`config.mk`:
```
export PLATFORM = ihp-sg13g2
export DESIGN_NAME = quiz_match_ctrl
export DESIGN_NICKNAME = d
export VERILOG_FILES = /design/src/rtl/quiz_pkg.sv /design/src/rtl/quiz_tick_timer.sv /design/src/rtl/quiz_match_ctrl.sv
export SDC_FILE = /design/constraint.sdc
export NUM_CORES = 1
export LEC_CHECK = 0
export CELL_PAD_IN_SITES_DETAIL_PLACEMENT = 0
export CELL_PAD_IN_SITES_GLOBAL_PLACEMENT = 1
export CORE_MARGIN = 22
export CORE_UTILIZATION = 39
export CTS_CLUSTER_SIZE = 4
export DETAILED_ROUTE_END_ITERATION = 10
export DONT_BUFFER_PORTS = 1
export GPL_ROUTABILITY_DRIVEN = 0
export MAX_ROUTING_LAYER = Metal4
export PLACE_DENSITY_LB_ADDON = 0.1
export SYNTH_ARGS = -nofsm -noshare
export SYNTH_HDL_FRONTEND = slang
export SYNTH_SLANG_ARGS = --single-unit
```
`constraint.sdc`:
```
create_clock -name CLK -period 1.41 [get_ports CLK]
set_input_delay 0.141 -clock CLK [delete_from_list [all_inputs] [get_ports CLK]]
set_output_delay 0.141 -clock CLK [all_outputs]
set_load 0.05 [all_outputs]
```
`src/rtl/quiz_pkg.sv`:
```
// quiz_pkg: shared state encoding and helpers for the quiz match controller.
// Encodings are fixed so downstream display decoders can rely on them.
package quiz_pkg;

  localparam int STATE_W = 3;
  localparam int PC_W    = 8;

  typedef enum logic [STATE_W-1:0] {
    IDLE       = 3'd0,
    WAIT_READY = 3'd1,
    LOAD_Q     = 3'd2,
    ANSWER     = 3'd3,
    JUDGE      = 3'd4,
    RESULT     = 3'd5,
    OVER       = 3'd6
  } state_t;

  function automatic logic [3:0] popcount(
    input logic [PC_W-1:0] v
  );
    logic [3:0] n;
    n = '0;
    for (int i = 0; i < PC_W; i++)
      n = n + {3'b000, v[i]};
    return n;
  endfunction

endpackage

```
`src/rtl/quiz_tick_timer.sv`:
```
// quiz_tick_timer: TICK_DIV prescaler plus loadable tick down-counter.
// Ports: clk, rst_n, load/ticks (arm), stop (abort), expire (final tick).
module quiz_tick_timer #(
  parameter int TICK_DIV = 50000000,
  parameter int CNT_W    = 4
) (
  input  logic             clk,
  input  logic             rst_n,
  input  logic             load,
  input  logic             stop,
  input  logic [CNT_W-1:0] ticks,
  output logic             expire
);

  localparam int PW = (TICK_DIV > 1) ? $clog2(TICK_DIV) : 1;
  localparam logic [PW-1:0] PLAST = PW'(TICK_DIV - 1);

  logic [PW-1:0]    pre_q;
  logic [CNT_W-1:0] cnt_q;
  logic             run_q;
  logic             tick;

  assign tick   = run_q && (pre_q == PLAST);
  // Expire coincides with the last prescaler cycle so the owner
  // leaves its state exactly when the final tick completes.
  assign expire = tick && (cnt_q <= CNT_W'(1));

  always_ff @(posedge clk or negedge rst_n) begin
    if (!rst_n) begin
      pre_q <= '0;
      cnt_q <= '0;
      run_q <= 1'b0;
    end else if (load) begin
      pre_q <= '0;
      cnt_q <= ticks;
      run_q <= 1'b1;
    end else if (stop || expire) begin
      pre_q <= '0;
      run_q <= 1'b0;
    end else if (run_q) begin
      if (tick) begin
        pre_q <= '0;
        cnt_q <= cnt_q - CNT_W'(1);
      end else begin
        pre_q <= pre_q + PW'(1);
      end
    end
  end

endmodule

```
`src/rtl/quiz_match_ctrl.sv`:
```
// quiz_match_ctrl: N-player round sequencer, arbitration and HP bookkeeping.
// In: START, READY, ANS_VALID/ANS_OK, Q_ACK. Out: Q_REQ/Q_IDX, STATE, HP, flags.
module quiz_match_ctrl
  import quiz_pkg::*;
#(
  parameter int NPLAYER      = 2,
  parameter int HP_W         = 2,
  parameter int HP_INIT      = 3,
  parameter int QIDX_W       = 4,
  parameter int TICK_DIV     = 50000000,
  parameter int ANSWER_TICKS = 10,
  parameter int RESULT_TICKS = 2
) (
  input  logic                     CLK,
  input  logic                     RST,
  input  logic                     START,
  input  logic [NPLAYER-1:0]       READY,
  input  logic [NPLAYER-1:0]       ANS_VALID,
  input  logic [NPLAYER-1:0]       ANS_OK,
  input  logic                     Q_ACK,
  output logic                     Q_REQ,
  output logic [QIDX_W-1:0]        Q_IDX,
  output logic [STATE_W-1:0]       STATE,
  output logic [NPLAYER*HP_W-1:0]  HP,
  output logic [NPLAYER-1:0]       ALIVE,
  output logic [NPLAYER-1:0]       ANSWERER,
  output logic                     TIMEOUT,
  output logic [NPLAYER-1:0]       WINNER,
  output logic                     DRAW
);

  localparam int TMAX  = (ANSWER_TICKS > RESULT_TICKS) ?
                         ANSWER_TICKS : RESULT_TICKS;
  localparam int CNT_W = $clog2(TMAX + 1);

  typedef logic [NPLAYER-1:0][HP_W-1:0] hp_arr_t;

  state_t            state_q, state_n;
  hp_arr_t           hp_q, hp_n;
  logic [NPLAYER-1:0] alive_q, alive_n;
  logic [NPLAYER-1:0] mask_q, mask_n;
  logic [QIDX_W-1:0] qidx_q, qidx_n;
  logic              qreq_q, qreq_n;
  logic [NPLAYER-1:0] ans_q, ans_n;
  logic              ok_q, ok_n;
  logic              to_q, to_n;
  logic [NPLAYER-1:0] win_q, win_n;
  logic              draw_q, draw_n;

  logic [NPLAYER-1:0] valid;
  logic [NPLAYER-1:0] first;
  logic [3:0]        n_alive;
  logic              t_load, t_stop, t_expire;
  logic [CNT_W-1:0]  t_ticks;

  function automatic logic [HP_W-1:0] dec(
    input logic [HP_W-1:0] h
  );
    return (h == '0) ? h : h - HP_W'(1);
  endfunction

  quiz_tick_timer #(
    .TICK_DIV (TICK_DIV),
    .CNT_W    (CNT_W)
  ) u_timer (
    .clk    (CLK),
    .rst_n  (RST),
    .load   (t_load),
    .stop   (t_stop),
    .ticks  (t_ticks),
    .expire (t_expire)
  );

  always_ff @(posedge CLK or negedge RST) begin
    if (!RST) begin
      state_q <= IDLE;
      hp_q    <= '0;
      alive_q <= '0;
      mask_q  <= '0;
      qidx_q  <= '0;
      qreq_q  <= 1'b0;
      ans_q   <= '0;
      ok_q    <= 1'b0;
      to_q    <= 1'b0;
      win_q   <= '0;
      draw_q  <= 1'b0;
    end else begin
      state_q <= state_n;
      hp_q    <= hp_n;
      alive_q <= alive_n;
      mask_q  <= mask_n;
      qidx_q  <= qidx_n;
      qreq_q  <= qreq_n;
      ans_q   <= ans_n;
      ok_q    <= ok_n;
      to_q    <= to_n;
      win_q   <= win_n;
      draw_q  <= draw_n;
    end
  end

  always_comb begin
    state_n = state_q;
    hp_n    = hp_q;
    mask_n  = mask_q;
    qidx_n  = qidx_q;
    qreq_n  = 1'b0;
    ans_n   = ans_q;
    ok_n    = ok_q;
    to_n    = to_q;
    win_n   = win_q;
    draw_n  = draw_q;
    t_load  = 1'b0;
    t_stop  = 1'b0;
    t_ticks = '0;
    alive_n = '0;
    valid   = ANS_VALID & alive_q;
    // Isolate the lowest set bit: lowest index wins a tie.
    first   = valid & (~valid + NPLAYER'(1));
    n_alive = popcount(PC_W'(alive_q));

    unique case (state_q)
      IDLE, OVER: begin
        if (START) begin
          state_n = WAIT_READY;
          for (int i = 0; i < NPLAYER; i++)
            hp_n[i] = HP_W'(HP_INIT);
          qidx_n = '0;
          mask_n = '0;
          ans_n  = '0;
          ok_n   = 1'b0;
          to_n   = 1'b0;
          win_n  = '0;
          draw_n = 1'b0;
        end
      end
      WAIT_READY: begin
        mask_n = mask_q | (READY & alive_q);
        if ((mask_n & alive_q) == alive_q) begin
          state_n = LOAD_Q;
          qreq_n  = 1'b1;
        end
      end
      LOAD_Q: begin
        if (Q_ACK) begin
          state_n = ANSWER;
          t_load  = 1'b1;
          t_ticks = CNT_W'(ANSWER_TICKS);
        end
      end
      ANSWER: begin
        // An answer on the final tick takes priority over expiry.
        if (|valid) begin
          state_n = JUDGE;
          ans_n   = first;
          ok_n    = |(ANS_OK & first);
          t_stop  = 1'b1;
        end else if (t_expire) begin
          state_n = JUDGE;
          ans_n   = '0;
          ok_n    = 1'b0;
        end
      end
      JUDGE: begin
        for (int i = 0; i < NPLAYER; i++) begin
          if (ans_q == '0)
            hp_n[i] = dec(hp_q[i]);
          else if (ok_q && !ans_q[i])
            hp_n[i] = dec(hp_q[i]);
          else if (!ok_q && ans_q[i])
            hp_n[i] = dec(hp_q[i]);
        end
        to_n    = (ans_q == '0);
        state_n = RESULT;
        t_load  = 1'b1;
        t_ticks = CNT_W'(RESULT_TICKS);
      end
      RESULT: begin
        if (t_expire) begin
          ans_n = '0;
          ok_n  = 1'b0;
          to_n  = 1'b0;
          if (n_alive <= 4'd1) begin
            state_n = OVER;
            win_n   = (n_alive == 4'd1) ? alive_q : '0;
            draw_n  = (n_alive == 4'd0);
          end else begin
            state_n = WAIT_READY;
            qidx_n  = qidx_q + QIDX_W'(1);
            mask_n  = '0;
          end
        end
      end
      default: state_n = IDLE;
    endcase

    for (int i = 0; i < NPLAYER; i++)
      alive_n[i] = |hp_n[i];
  end

  assign STATE    = state_q;
  assign HP       = hp_q;
  assign ALIVE    = alive_q;
  assign Q_REQ    = qreq_q;
  assign Q_IDX    = qidx_q;
  assign ANSWERER = ans_q;
  assign TIMEOUT  = to_q;
  assign WINNER   = win_q;
  assign DRAW     = draw_q;

endmodule

```
---- Yosys cells after proc, flatten, opt, wreduce, memory -nomap -nowiden ----
Cells that the tools add are included.
word-level totals
  bits in registers ....................... 54
  output and inout port bits .............. 20
operators by class
  bitwise gates (word level) .............. 7
  mux-type cells .......................... 60
  $add $sub $neg .......................... 7
  reductions and logical operators ........ 35
  $lt $le $gt $ge ......................... 2
  eq/ne operators ......................... 17
operators by type and width
  kind                                                                    number
  26-bit 2-to-1 mux                                                       4
  4-bit 2-to-1 mux                                                        9
  2-bit 2-to-1 mux                                                        16
  26-bit by 1-bit adder with 26-bit output (second input constant)        1
  26-bit equality test (second input constant)                            1
  4-bit one-hot mux with 2 select lines                                   3
  3-bit 2-to-1 mux                                                        7
  3-bit one-hot mux with 6 select lines                                   1
  1-bit 2-to-1 mux                                                        13
  2-bit != test (second input constant)                                   6
  2-bit one-hot mux with 3 select lines                                   2
  4-bit AND reduction                                                     3
  3-bit nonzero test                                                      4
  2-bit bitwise AND                                                       5
  2-bit OR reduction                                                      5
  3-bit equality test (second input constant)                             3
  2-bit nonzero test                                                      4
  3-bit by 2-bit equality test with 1-bit output (second input constant)  2
  1-bit logical AND                                                       6
  2-bit logical NOT                                                       3
  1-bit one-hot mux with 3 select lines                                   2
  3-bit AND reduction                                                     2
  5-bit AND reduction                                                     1
  4-bit by 1-bit adder with 4-bit output (second input constant)          1
  other kinds (20)                                                        24

---- Depth between registers and ports, before layout ----
Gate-level depths: netlist of the first run.
  depth in word-level cells ............... 8
  depth in mapped cells ................... 9

---- Hierarchy ----
From an unflattened synthesis of the first run, not the netlist that was laid out.
unflattened totals
  cells, all modules ...................... 334
  area total of the unflattened synthesis .. 5339.6 µm²
by module, submodules not included
  module           instances  sequential area each (µm²)  cells an instance  area an instance (µm²)
  quiz_tick_timer  1          1518.7                      181                3011.8
  quiz_match_ctrl  1          1126.7                      153                2327.8

---- Least setup slack after synthesis of the first run ----
Ideal clock, no wire load.
  path kind ............................... reg-to-reg
  start point ............................. register state_q[1], in the netlist STATE[1]
  end point ............................... register u_timer.pre_q[25]
  clock period less this slack ............ 1491 ps
  arrival ................................. 1369 ps
  cell stages (with the launch flop) ...... 9
  slack ................................... -81 ps
  path through ............................ dfrbpq_1 -> buf_4 -> nand3b_1 -> buf_1 -> nor2_1 -> nor3_1 -> buf_1 -> nor3_1 -> mux2_1
between the ends
  word-level cells in the longest chain between the ends .. 5
  elaborated cells on any way between the ends .. 9
ends and longest elaborated chain
  element                                         line                    RTL
  start, declared                                 quiz_match_ctrl.sv:38   state_t state_q, state_n;
  start signal, assigned                          quiz_match_ctrl.sv:88   state_q <= state_n;
  3-bit by 2-bit equality test with 1-bit output  quiz_match_ctrl.sv:122  unique case (state_q)
  1-bit 2-to-1 mux                                quiz_match_ctrl.sv:122
  1-bit logical OR                                quiz_tick_timer.sv:37   end else if (stop || expire) begin
  26-bit 2-to-1 mux                               quiz_tick_timer.sv:37
  26-bit 2-to-1 mux                               quiz_tick_timer.sv:33   end else if (load) begin
  end signal, assigned                            quiz_tick_timer.sv:45   pre_q <= pre_q + PW'(1);
  end, declared                                   quiz_tick_timer.sv:18   logic [PW-1:0] pre_q;
Parallel ways exist; a longest one is shown, timed or not.
A chain may end at the register's enable or synchronous reset.

---- Final worst setup path of the first run ----
  start point ............................. register u_timer.pre_q[13]
  end point ............................... register state_q[1], in the netlist STATE[1]
between the ends
  word-level cells in the longest chain between the ends .. 5
  elaborated cells on any way between the ends .. 6
ends and longest elaborated chain
  element                                                                                                                       line                   RTL
  26-bit equality test (*)                                                                                                      quiz_tick_timer.sv:23  assign tick = run_q && (pre_q == PLAST);
  1-bit logical AND (*)                                                                                                         quiz_tick_timer.sv:23
  1-bit logical AND (*)                                                                                                         quiz_tick_timer.sv:26  assign expire = tick && (cnt_q <= CNT_W'(1));
  3-bit by 2-bit != test with 1-bit output (no source line) / 2-bit by 1-bit != test with 1-bit output (equally long branches)  -
  5-bit AND reduction (no source line) (*)                                                                                      -
Mark *: on every way between the ends. The rest lies on a longest branch, timed or not.

==> results_dict.tcl, run 1 <==
set metrics [dict create \
    maxCapViolCount 0 \
    slew_viol_final 0 \
    power.leakage_nw 510 \
    max_stage_delay_ns 0.23 \
    dp_hpwl_um 8460 \
    final_common_cell "dfrbpq_1" \
    via_count 2783 \
    multi_input_area_um2 2850 \
    grt_start_max_net_pins 55 \
    endpoint_kind "flop" \
    initial_core_util 0.404 \
    overflow 0 \
    status "finished with violations" \
    grt_pass1_wl_um 18000 \
    clock-sinks 54 \
    cts-htree-levels 3 \
    diodes 0 \
    r2r_cells 7 \
    netlist_area_um2 5700 \
    insertion_delay_ns 0.24 \
    cp.arrival_ns 1.47 \
    mostFrequentLayoutCells "dfrbpq_1 (47), buf_1 (45), nor2_1 (31), nor3_1 (30), inv_1 (26)" \
    dieArea_um2 27200 \
    die_y_um 165 \
    ioPinCount 30 \
    setup.worst_path.end "STATE[1]" \
    clock_skew_ns 0.00768 \
    syn_nets 374 \
    period_minus_slack_ns 1.34 \
    cp.depth 7 \
    fmax_ghz 0.745 \
    wl_um 11400 \
    ys_seq_elements 54 \
    antenna_found_initial 0 \
    ys_warn_count 1 \
    synth_cells 364 \
    wl_per_cell_um 27.1 \
    ys_seq_area_frac 0.464 \
    drt_pass1_iterations 4 \
    cts_buffer_depth 2 \
    portBuffers 0 \
    fill_cells 884 \
    grt_pass1_vias 2873 \
    area_delta_synth_final_pct 10.5 \
    place_ws_ns 0.0000333 \
    r2r_slack_ns 0.07 \
    cp.required_ns 1.54 \
    row_count 31 \
    post_drt_via_cell_ratio 6.59 \
    syn_avg_cell_area_um2 15.7 \
    drive_gt1_frac 0.118 \
    r2r_start "u_timer.pre_q[13]" \
    hold_viol_final 0 \
    worst-path-buf-inv 2 \
    antenna_left 0 \
    r2r_end "STATE[1]" \
    drv_fanout 1 \
    setup_ws_ns 0.0685 \
    maxSlewHeadroom 0.879 \
    synth_top_area_cell "dfrbpq_1" \
    cp_cell_sequence "and4_2 > and3_1 > nand4_1 > buf_2 > buf_1 > a221oi_1 > a21o_1" \
    yosys.area.top_type_share 0.464 \
    grt.total_usage 0.0813 \
    power.density_nw_per_um2 707 \
    cts_tree "done" \
    setup_viol 0 \
    cp-start-kind "flop" \
    postLayoutCoreUtil 0.446 \
    critical_path.slowest_cell "and4_2" \
    critPathKind "flop to flop" \
    tightest_slew_ns 0.303 \
    clock_tree.root_cell "buf_4" \
    failed_checks "fanout limit" \
    crit_family "simple AND/OR/NAND/NOR gates" \
    regArea_um2 2660 \
    nWellTaps 0 \
    cts_made_buffers 9 \
    clk_pin_slew_worst_paths_ns 0.06 \
    place_area_um2 5940 \
    design.core.area_um2 14100 \
    detail_route.iter0.violations 118 \
    hold_path.class "input pin to asynchronous set/reset pin" \
    drc 0 \
    yosys-top-cells-area "dfrbpq_1 (46%), nor3_1 (5.4%), nor2_1 (3.9%), nand3_1 (3.5%), o21ai_1 (3.2%)" \
    synth_cell_types 34 \
    fp.dieW_um 165 \
    setup.worst_path.start "u_timer.pre_q[13]" \
    design_area_um2 6300 \
    crit_fanout 6 \
    min_period_over_period 0.951 \
    design.final.nets 432 \
    peakVddDrop_v 0.00964 \
]
-- stage by stage --
step	hold WS [ns]	TNS (ns)	total power, W	cells
finish	0.00527	0	0.00445	422
CTS	0.00918	-0.00779	0.00445	410
floorplan	0.238	0	0.00352	364
global placement	0.262	-0.00725	0.00386	399
global route	0.00497	-0.00695	0.00470	422
detailed placement	0.270	0	0.00386	399
-- repair_timing --
| item | in CTS | in global routing |
|---|---|---|
| cloned | 0 | 0 |
| gates resized for setup | 2 | 20 |
| hold endpoints to repair | 0 | 9 |
| setup endpoints to repair | 3 | 38 |
| pin swaps | 1 | 10 |
| hold buffers | 0 | 2 |
| setup buffers | 0 | 10 |
-- logic make-up after synthesis --
| logic type | count (synthesis) | share of synthesized area |
|---|---|---|
| flops | 54 | 0.464 |
| xor+xnor | 19 | 0.0484 |
| buf+inv | 40 | 0.0487 |
| mux | 8 | 0.0255 |
| compound gates | 56 | 0.0999 |
| simple gates | 187 | 0.313 |
-- sequential cells by signal, summed over array words and instances (netlist names) --
register and flops:
u_timer.pre_q 26, HP 4, Q_IDX 4, u_timer.cnt_q 4
STATE 3, ALIVE 2, ANSWERER 2, WINNER 2
mask_q 2, DRAW 1, Q_REQ 1, TIMEOUT 1
ok_q 1, u_timer.run_q 1
-- how the worst min path moves through the flow --
stage                         from   endpoint  slack (ns)  depth (start not counted)
after detailed placement       RST      HP[1]        0.27                          0
after CTS                 READY[1]  mask_q[1]       0.009                          2
final                          RST       DRAW       0.005                          0
after floorplan                RST   ALIVE[0]        0.24                          0
after global placement         RST      HP[1]        0.26                          0
after global routing      READY[1]  mask_q[1]       0.005                          2
-- cell usage after synthesis (all sizes together) --
library cell	n
dfrbpq	54
nor3	36
nor2	32
inv	24
nand2	24
nand3	22
o21ai	20
a21oi	19
buf	16
nand4	16
nand2b	12
xor2	12
nor4	11
a21o	9
mux2	8
and4	7
xnor2	7
and2	6
nand3b	5
nor2b	5
a221oi	4
a22oi	4
or2	4
and3	3
or3	3
or4	1
-- per-layer routing --
layer | GRT usage | routed length (um) | vias to the layer above
Metal3 | 0.0993 | 5450 | 50
Metal1 | - | - | 1445
Metal5 | - | 0 | -
Metal4 | 0 | 270 | 0
Metal2 | 0.139 | 5720 | 1288
-- layout make-up --
class,instances,share of cell area
multi-input combinational,270,0.453
clock buffer,9,0.0207
timing repair buffer,63,0.0818
sequential,54,0.422
clock inverter,2,0.00173
inverter,24,0.0207
-- report_power, final --
part | switching [W] | total (W) | internal (W)
sequential | 0.000314 | 0.00271 | 0.00240
combinational | 0.000698 | 0.00114 | 0.000445
clock | 0.000359 | 0.000600 | 0.000241
total | 0.00137 | 0.00445 | 0.00308
(Power assumes the default switching activity.)
==> run 2: changes to the inputs <==
Settings changed: CTS_BUF_LIST from default to sg13g2_buf_8 sg13g2_buf_16.
==> run 2 against run 1 <==
- the flow now finishes without violations
- setup slack got worse by 0.045 ns
- via count fell by 0.86%
- routed wire length rose by 0.38%
- fmax fell by 3.2%
- combinational power barely moved
- global-route usage barely moved
- final cell count did not move
- utilization rose by 0.55 points
- die area did not move
- clock power rose by 45%
==> results_dict.tcl, run 2 (synthesized netlist as in run 1, its figures left out) <==
set metrics [dict create \
    peakVddDrop_v 0.00772 \
    antenna_left 0 \
    maxCapViolCount 0 \
    hold_path.class "input pin to asynchronous set/reset pin" \
    cts_tree "done" \
    hold_buffers 0 \
    fp.dieW_um 165 \
    rsz0062_at_grt "yes" \
    instances_no_fill 422 \
    setup.worst_path.start "u_timer.pre_q[9]" \
    drive_gt1_frac 0.133 \
    clock_skew_ns 0.00424 \
    via_count 2759 \
    cp.required_ns 1.47 \
    grt_pass1_wl_um 18100 \
    area_delta_synth_final_pct 11.9 \
    clk_pin_slew_worst_paths_ns 0.03 \
    status "completed" \
    design.core.area_um2 14100 \
    tightest_slew_ns 0.303 \
    overflow 0 \
    place_ws_ns 0.0000333 \
    post_drt_via_cell_ratio 6.54 \
    metal4_length_um 94 \
    insertion_delay_ns 0.18 \
    power.density_nw_per_um2 743 \
    grt_pass1_vias 2887 \
    drc 0 \
    top_layer_used "Metal4" \
    wl_um 11500 \
    largest_register "u_timer.pre_q" \
    crit_fanout 6 \
    row_count 31 \
    dr_wl_metal3_um 5430 \
    ioPinCount 30 \
    cp.arrival_ns 1.45 \
    clock_tree.root_cell "buf_8" \
    r2r_end "STATE[1]" \
    initial_core_util 0.404 \
    cts-htree-levels 3 \
    largest_reg_flops 26 \
    design.final.nets 432 \
    setup_viol 0 \
    fin_tns_setup_ns 0 \
    antenna_found_initial 0 \
    min_period_over_period 0.983 \
    final_common_cell "buf_1" \
    grt.total_usage 0.0816 \
    portBuffers 0 \
    cts_buffer_depth 2 \
    grt_start_max_net_pins 55 \
    endpoint_kind "flop" \
    diodes 0 \
    r2r_start "u_timer.pre_q[9]" \
    drv_fanout 0 \
    period_minus_slack_ns 1.39 \
    power.leakage_nw 509 \
    hold_viol_final 0 \
    critPathKind "flop to flop" \
    drt_pass1_iterations 4 \
    r2r_cells 7 \
    place_inst 399 \
    postLayoutCoreUtil 0.452 \
    metal2_length_um 5960 \
    mostFrequentLayoutCells "buf_1 (47), dfrbpq_1 (42), nor2_1 (31), nor3_1 (30), inv_1 (26)" \
    dp_hpwl_um 8460 \
    clock-sinks 54 \
    slew_viol_final 0 \
    wl_per_cell_um 27.2 \
    setup_ws_ns 0.0238 \
    dieArea_um2 27200 \
    cts_made_buffers 9 \
    fmax_ghz 0.721 \
    r2r_slack_ns 0.02 \
    maxSlewHeadroom 0.879 \
    nWellTaps 0 \
    detail_route.iter0.violations 93 \
    die_y_um 165 \
    cp-start-kind "flop" \
]
run 2: changes by cell type in the layout (fill, tap and decap cells not counted), sizes merged:
cell | previous run | this run
dlygate4sd3 | 2 | 0
buf | 70 | 72
run 2: worst max path at each step:
stage	endpoint	slack [ns]
global route	STATE[2]	-0.05
global placement	STATE[2]	-0.007
floorplan	u_timer.pre_q[25]	0.01
finish	STATE[1]	0.02
CTS	Q_IDX[1]	-0.004
detailed placement	Q_IDX[1]	0.00003
run 2: per-layer routing:
layer	vias up	global-route usage
Metal3	23	0.101
Metal2	1291	0.138
Metal5	-	-
Metal4	0	0
Metal1	1445	-
run 2: what timing repair did:
item,in CTS,in global routing
pin swaps,0,10
cloned,0,0
gates resized for setup,2,27
setup buffers,2,10
endpoints found under the setup margin,2,38
run 2: per-stage QoR:
stage                     area (um^2)  hold WS [ns]  power (W)
after global placement           5940         0.262    0.00386
final                            6380        0.0662    0.00474
after detailed placement         5940         0.270    0.00386
after floorplan                  5700         0.238    0.00352
after global routing             6380        0.0636    0.00500
after CTS                        6190        0.0760    0.00474
run 2: power by group:
group          total, W  internal, W  switching [W]
clock          0.000870     0.000475       0.000394
sequential      0.00273      0.00242       0.000313
combinational   0.00114     0.000445       0.000695
run 2: area by class of cell:
class,count,area (um^2)
Fill cell,869,7740
Clock buffer,9,212
Clock inverter,2,10.9
Timing Repair Buffer,63,497
Inverter,24,131
Multi-Input combinational cell,270,2860
Sequential cell,54,2670
run 2: critical path, cell delays in order, from the launching register on:
cell and delay (ns):
dfrbpq_1 0.21, nor4_2 0.20, and4_1 0.22, nand4_1 0.17
buf_2 0.15, buf_1 0.08, a221oi_1 0.15, a21o_1 0.10
==> run 3: changes to the inputs <==
Settings changed: SYNTH_HIERARCHICAL from default to 1.
==> run 3 against run 2 <==
- the flow now finishes with violations (setup timing)
- utilization increased by 2.0 points
- clock skew about the same
- routed wire length down 12%
- critical path depth is 1 higher
- cell area decreased by 2.2%
- synthesized cell count down 8.2%
- synthesized area is 6.3% lower
- critical endpoint unchanged
==> results_dict.tcl, run 3 <==
set metrics [dict create \
    grt_pass1_vias 2560 \
    yosys-top-cells-area "dfrbpq_1 (50%), nor2_1 (6.4%), o21ai_1 (4.4%), xor2_1 (4.3%), nand2_1 (4.1%)" \
    slew_viol_final 0 \
    ys_seq_elements 54 \
    mostFrequentLayoutCells "buf_1 (60), dfrbpq_1 (47), nor2_1 (43), inv_1 (29), nand2_1 (28)" \
    synth_top_area_cell "dfrbpq_1" \
    grt_pass1_wl_um 15600 \
    fill_cells 821 \
    ys_seq_area_frac 0.495 \
    period_minus_slack_ns 1.42 \
    fmax_ghz 0.705 \
    metal4_length_um 45 \
    nWellTaps 0 \
    row_count 30 \
    peakVddDrop_v 0.00572 \
    design.final.nets 424 \
    netlist_area_um2 5340 \
    r2r_slack_ns -0.008 \
    die_y_um 161 \
    tightest_slew_ns 0.362 \
    yosys.area.top_type_share 0.495 \
    crit_fanout 8 \
    antenna_found_initial 0 \
    grt_start_max_net_pins 55 \
    dieArea_um2 25900 \
    setup_viol 1 \
    largest_register "u_timer/pre_q" \
    drc 0 \
    synth_ff_type "dfrbpq_1" \
    insertion_delay_ns 0.18 \
    diodes 0 \
    initial_core_util 0.404 \
    synthTopCellsByCount "dfrbpq_1 (54), nor2_1 (47), nand2_1 (30)" \
    via_count 2502 \
    wl_per_cell_um 24.0 \
    min_period_over_period 1.01 \
    p_total_w 0.00289 \
    clock-sinks 54 \
    ioPinCount 30 \
    clock_tree.root_cell "buf_8" \
    cp.required_ns 1.47 \
    r2r_cells 8 \
    ys_warn_count 4 \
    power.leakage_nw 459 \
    design.core.area_um2 13200 \
    grt.total_usage 0.0742 \
    critPathKind "flop to flop" \
    hold_viol_final 0 \
    area_delta_synth_final_pct 16.8 \
    cts_tree "done" \
    metal2_length_um 5570 \
    clock_skew_ns 0.00451 \
    place_ws_ns -0.0767 \
    cts_made_buffers 9 \
    synth_cell_types 38 \
    overflow 0 \
    status "finished with violations" \
    wl_um 10100 \
    fp.dieW_um 161 \
    dp_hpwl_um 7280 \
    multi_input_area_um2 2560 \
    setup_ws_ns -0.00838 \
    post_drt_via_cell_ratio 5.97 \
    drv_fanout 0 \
    maxCapViolCount 0 \
    synthMostInstantiatedCell "dfrbpq_1" \
    hold_path.class "input pin to asynchronous set/reset pin" \
    cp-start-kind "flop" \
    cts-htree-levels 3 \
    detail_route.iter0.violations 95 \
    power.density_nw_per_um2 464 \
    rsz0062_at_grt "yes" \
    final_common_cell "buf_1" \
    maxSlewHeadroom 0.855 \
    dr_wl_metal3_um 4450 \
    endpoint_kind "flop" \
    antenna_left 0 \
    synth_cells 334 \
    portBuffers 0 \
    syn_avg_cell_area_um2 16.0 \
    cp.arrival_ns 1.48 \
    drive_gt1_frac 0.153 \
    clk_pin_slew_worst_paths_ns 0.03 \
    cts_buffer_depth 2 \
    regArea_um2 2660 \
    failed_checks "setup timing" \
    largest_reg_flops 26 \
    drt_pass1_iterations 5 \
]
## run 3: cell count changes after synthesis, moves of 5 or more
cell,before,now
and4_1,7,1
nand2_1,24,30
nor3_1,34,10
buf_1,10,2
nor2_1,31,47
a21oi_1,19,13
o21ai_1,20,26
mux2_1,8,1
nand3_1,22,17
## run 3: critical path, stage by stage, from the launching register on
cell and delay, ns:
dfrbpq_2 0.19, nand4_1 0.17, nor2_2 0.10, nand4_1 0.15, nor3_2 0.15, nor2_2 0.06, or2_2 0.19, or4_1 0.18
a21o_1 0.12
## run 3: cell families (layout without fill, tap and decap cells)
| kind of cell | Yosys count | after routing | share of synthesized area |
|---|---|---|---|
| AO/OA/AOI/OAI | 51 | 51 | 0.0937 |
| AND/OR/NAND/NOR | 170 | 170 | 0.294 |
| other | 1 | 2 | 0.00136 |
| multiplexers | 1 | 1 | 0.00340 |
| buffers and inverters | 32 | 116 | 0.0442 |
| flip-flops | 54 | 54 | 0.495 |
| XOR/XNOR | 25 | 25 | 0.0680 |
## run 3: per-stage QoR
stage	util	hold WS, ns	area (um^2)	instances	TNS (ns)
finish	0.472	0.0579	6240	419	-0.00838
global route	0.472	0.0352	6240	419	-1.64
CTS	0.453	0.0643	5990	399	0
detailed placement	0.431	0.269	5700	382	-0.418
global placement	0.431	0.262	5700	382	-0.346
floorplan	-	0.238	5380	335	-0.192
## run 3: per-layer routing
layer,vias up,share of wire,GRT usage
Metal5,-,0,-
Metal4,0,0.0045,0
Metal3,14,0.44,0.0870
Metal2,1132,0.55,0.131
Metal1,1356,-,-
## run 3: where the power goes
part / switching (W) / internal [W]
registers: 0.00000320 / 0.00201
clock network: 0.000393 / 0.000485
logic: 0.00000318 / 0.00000299
total: 0.000400 / 0.00249
## run 3: timing repair
action | 4_1_cts | 5_1_grt
hold buffers | 0 | 0
setup endpoints to repair | 12 | 41
pin swaps | 6 | 18
gates resized for setup | 5 | 21
setup buffers | 1 | 21
## run 3: final timing paths
path / start / to
worst max-delay path: u_timer/pre_q[15] / STATE[1]
worst min-delay path: RST / HP[1]
worst max register to register: u_timer/pre_q[15] / STATE[1]
worst min register to register: mask_q[0] / mask_q[0]
max in group asynchronous: RST / u_timer/pre_q[24]
min in group CLK: READY[0] / mask_q[0]
## run 3: area by class of cell
class / count / area share
clock buffers: 9 / 0.0340
repair buffers: 77 / 0.100
multi-input cells: 247 / 0.411
tie cells: 2 / 0.00233
flip-flops and latches: 54 / 0.426
clock inverters: 7 / 0.00611
inverters: 23 / 0.0204
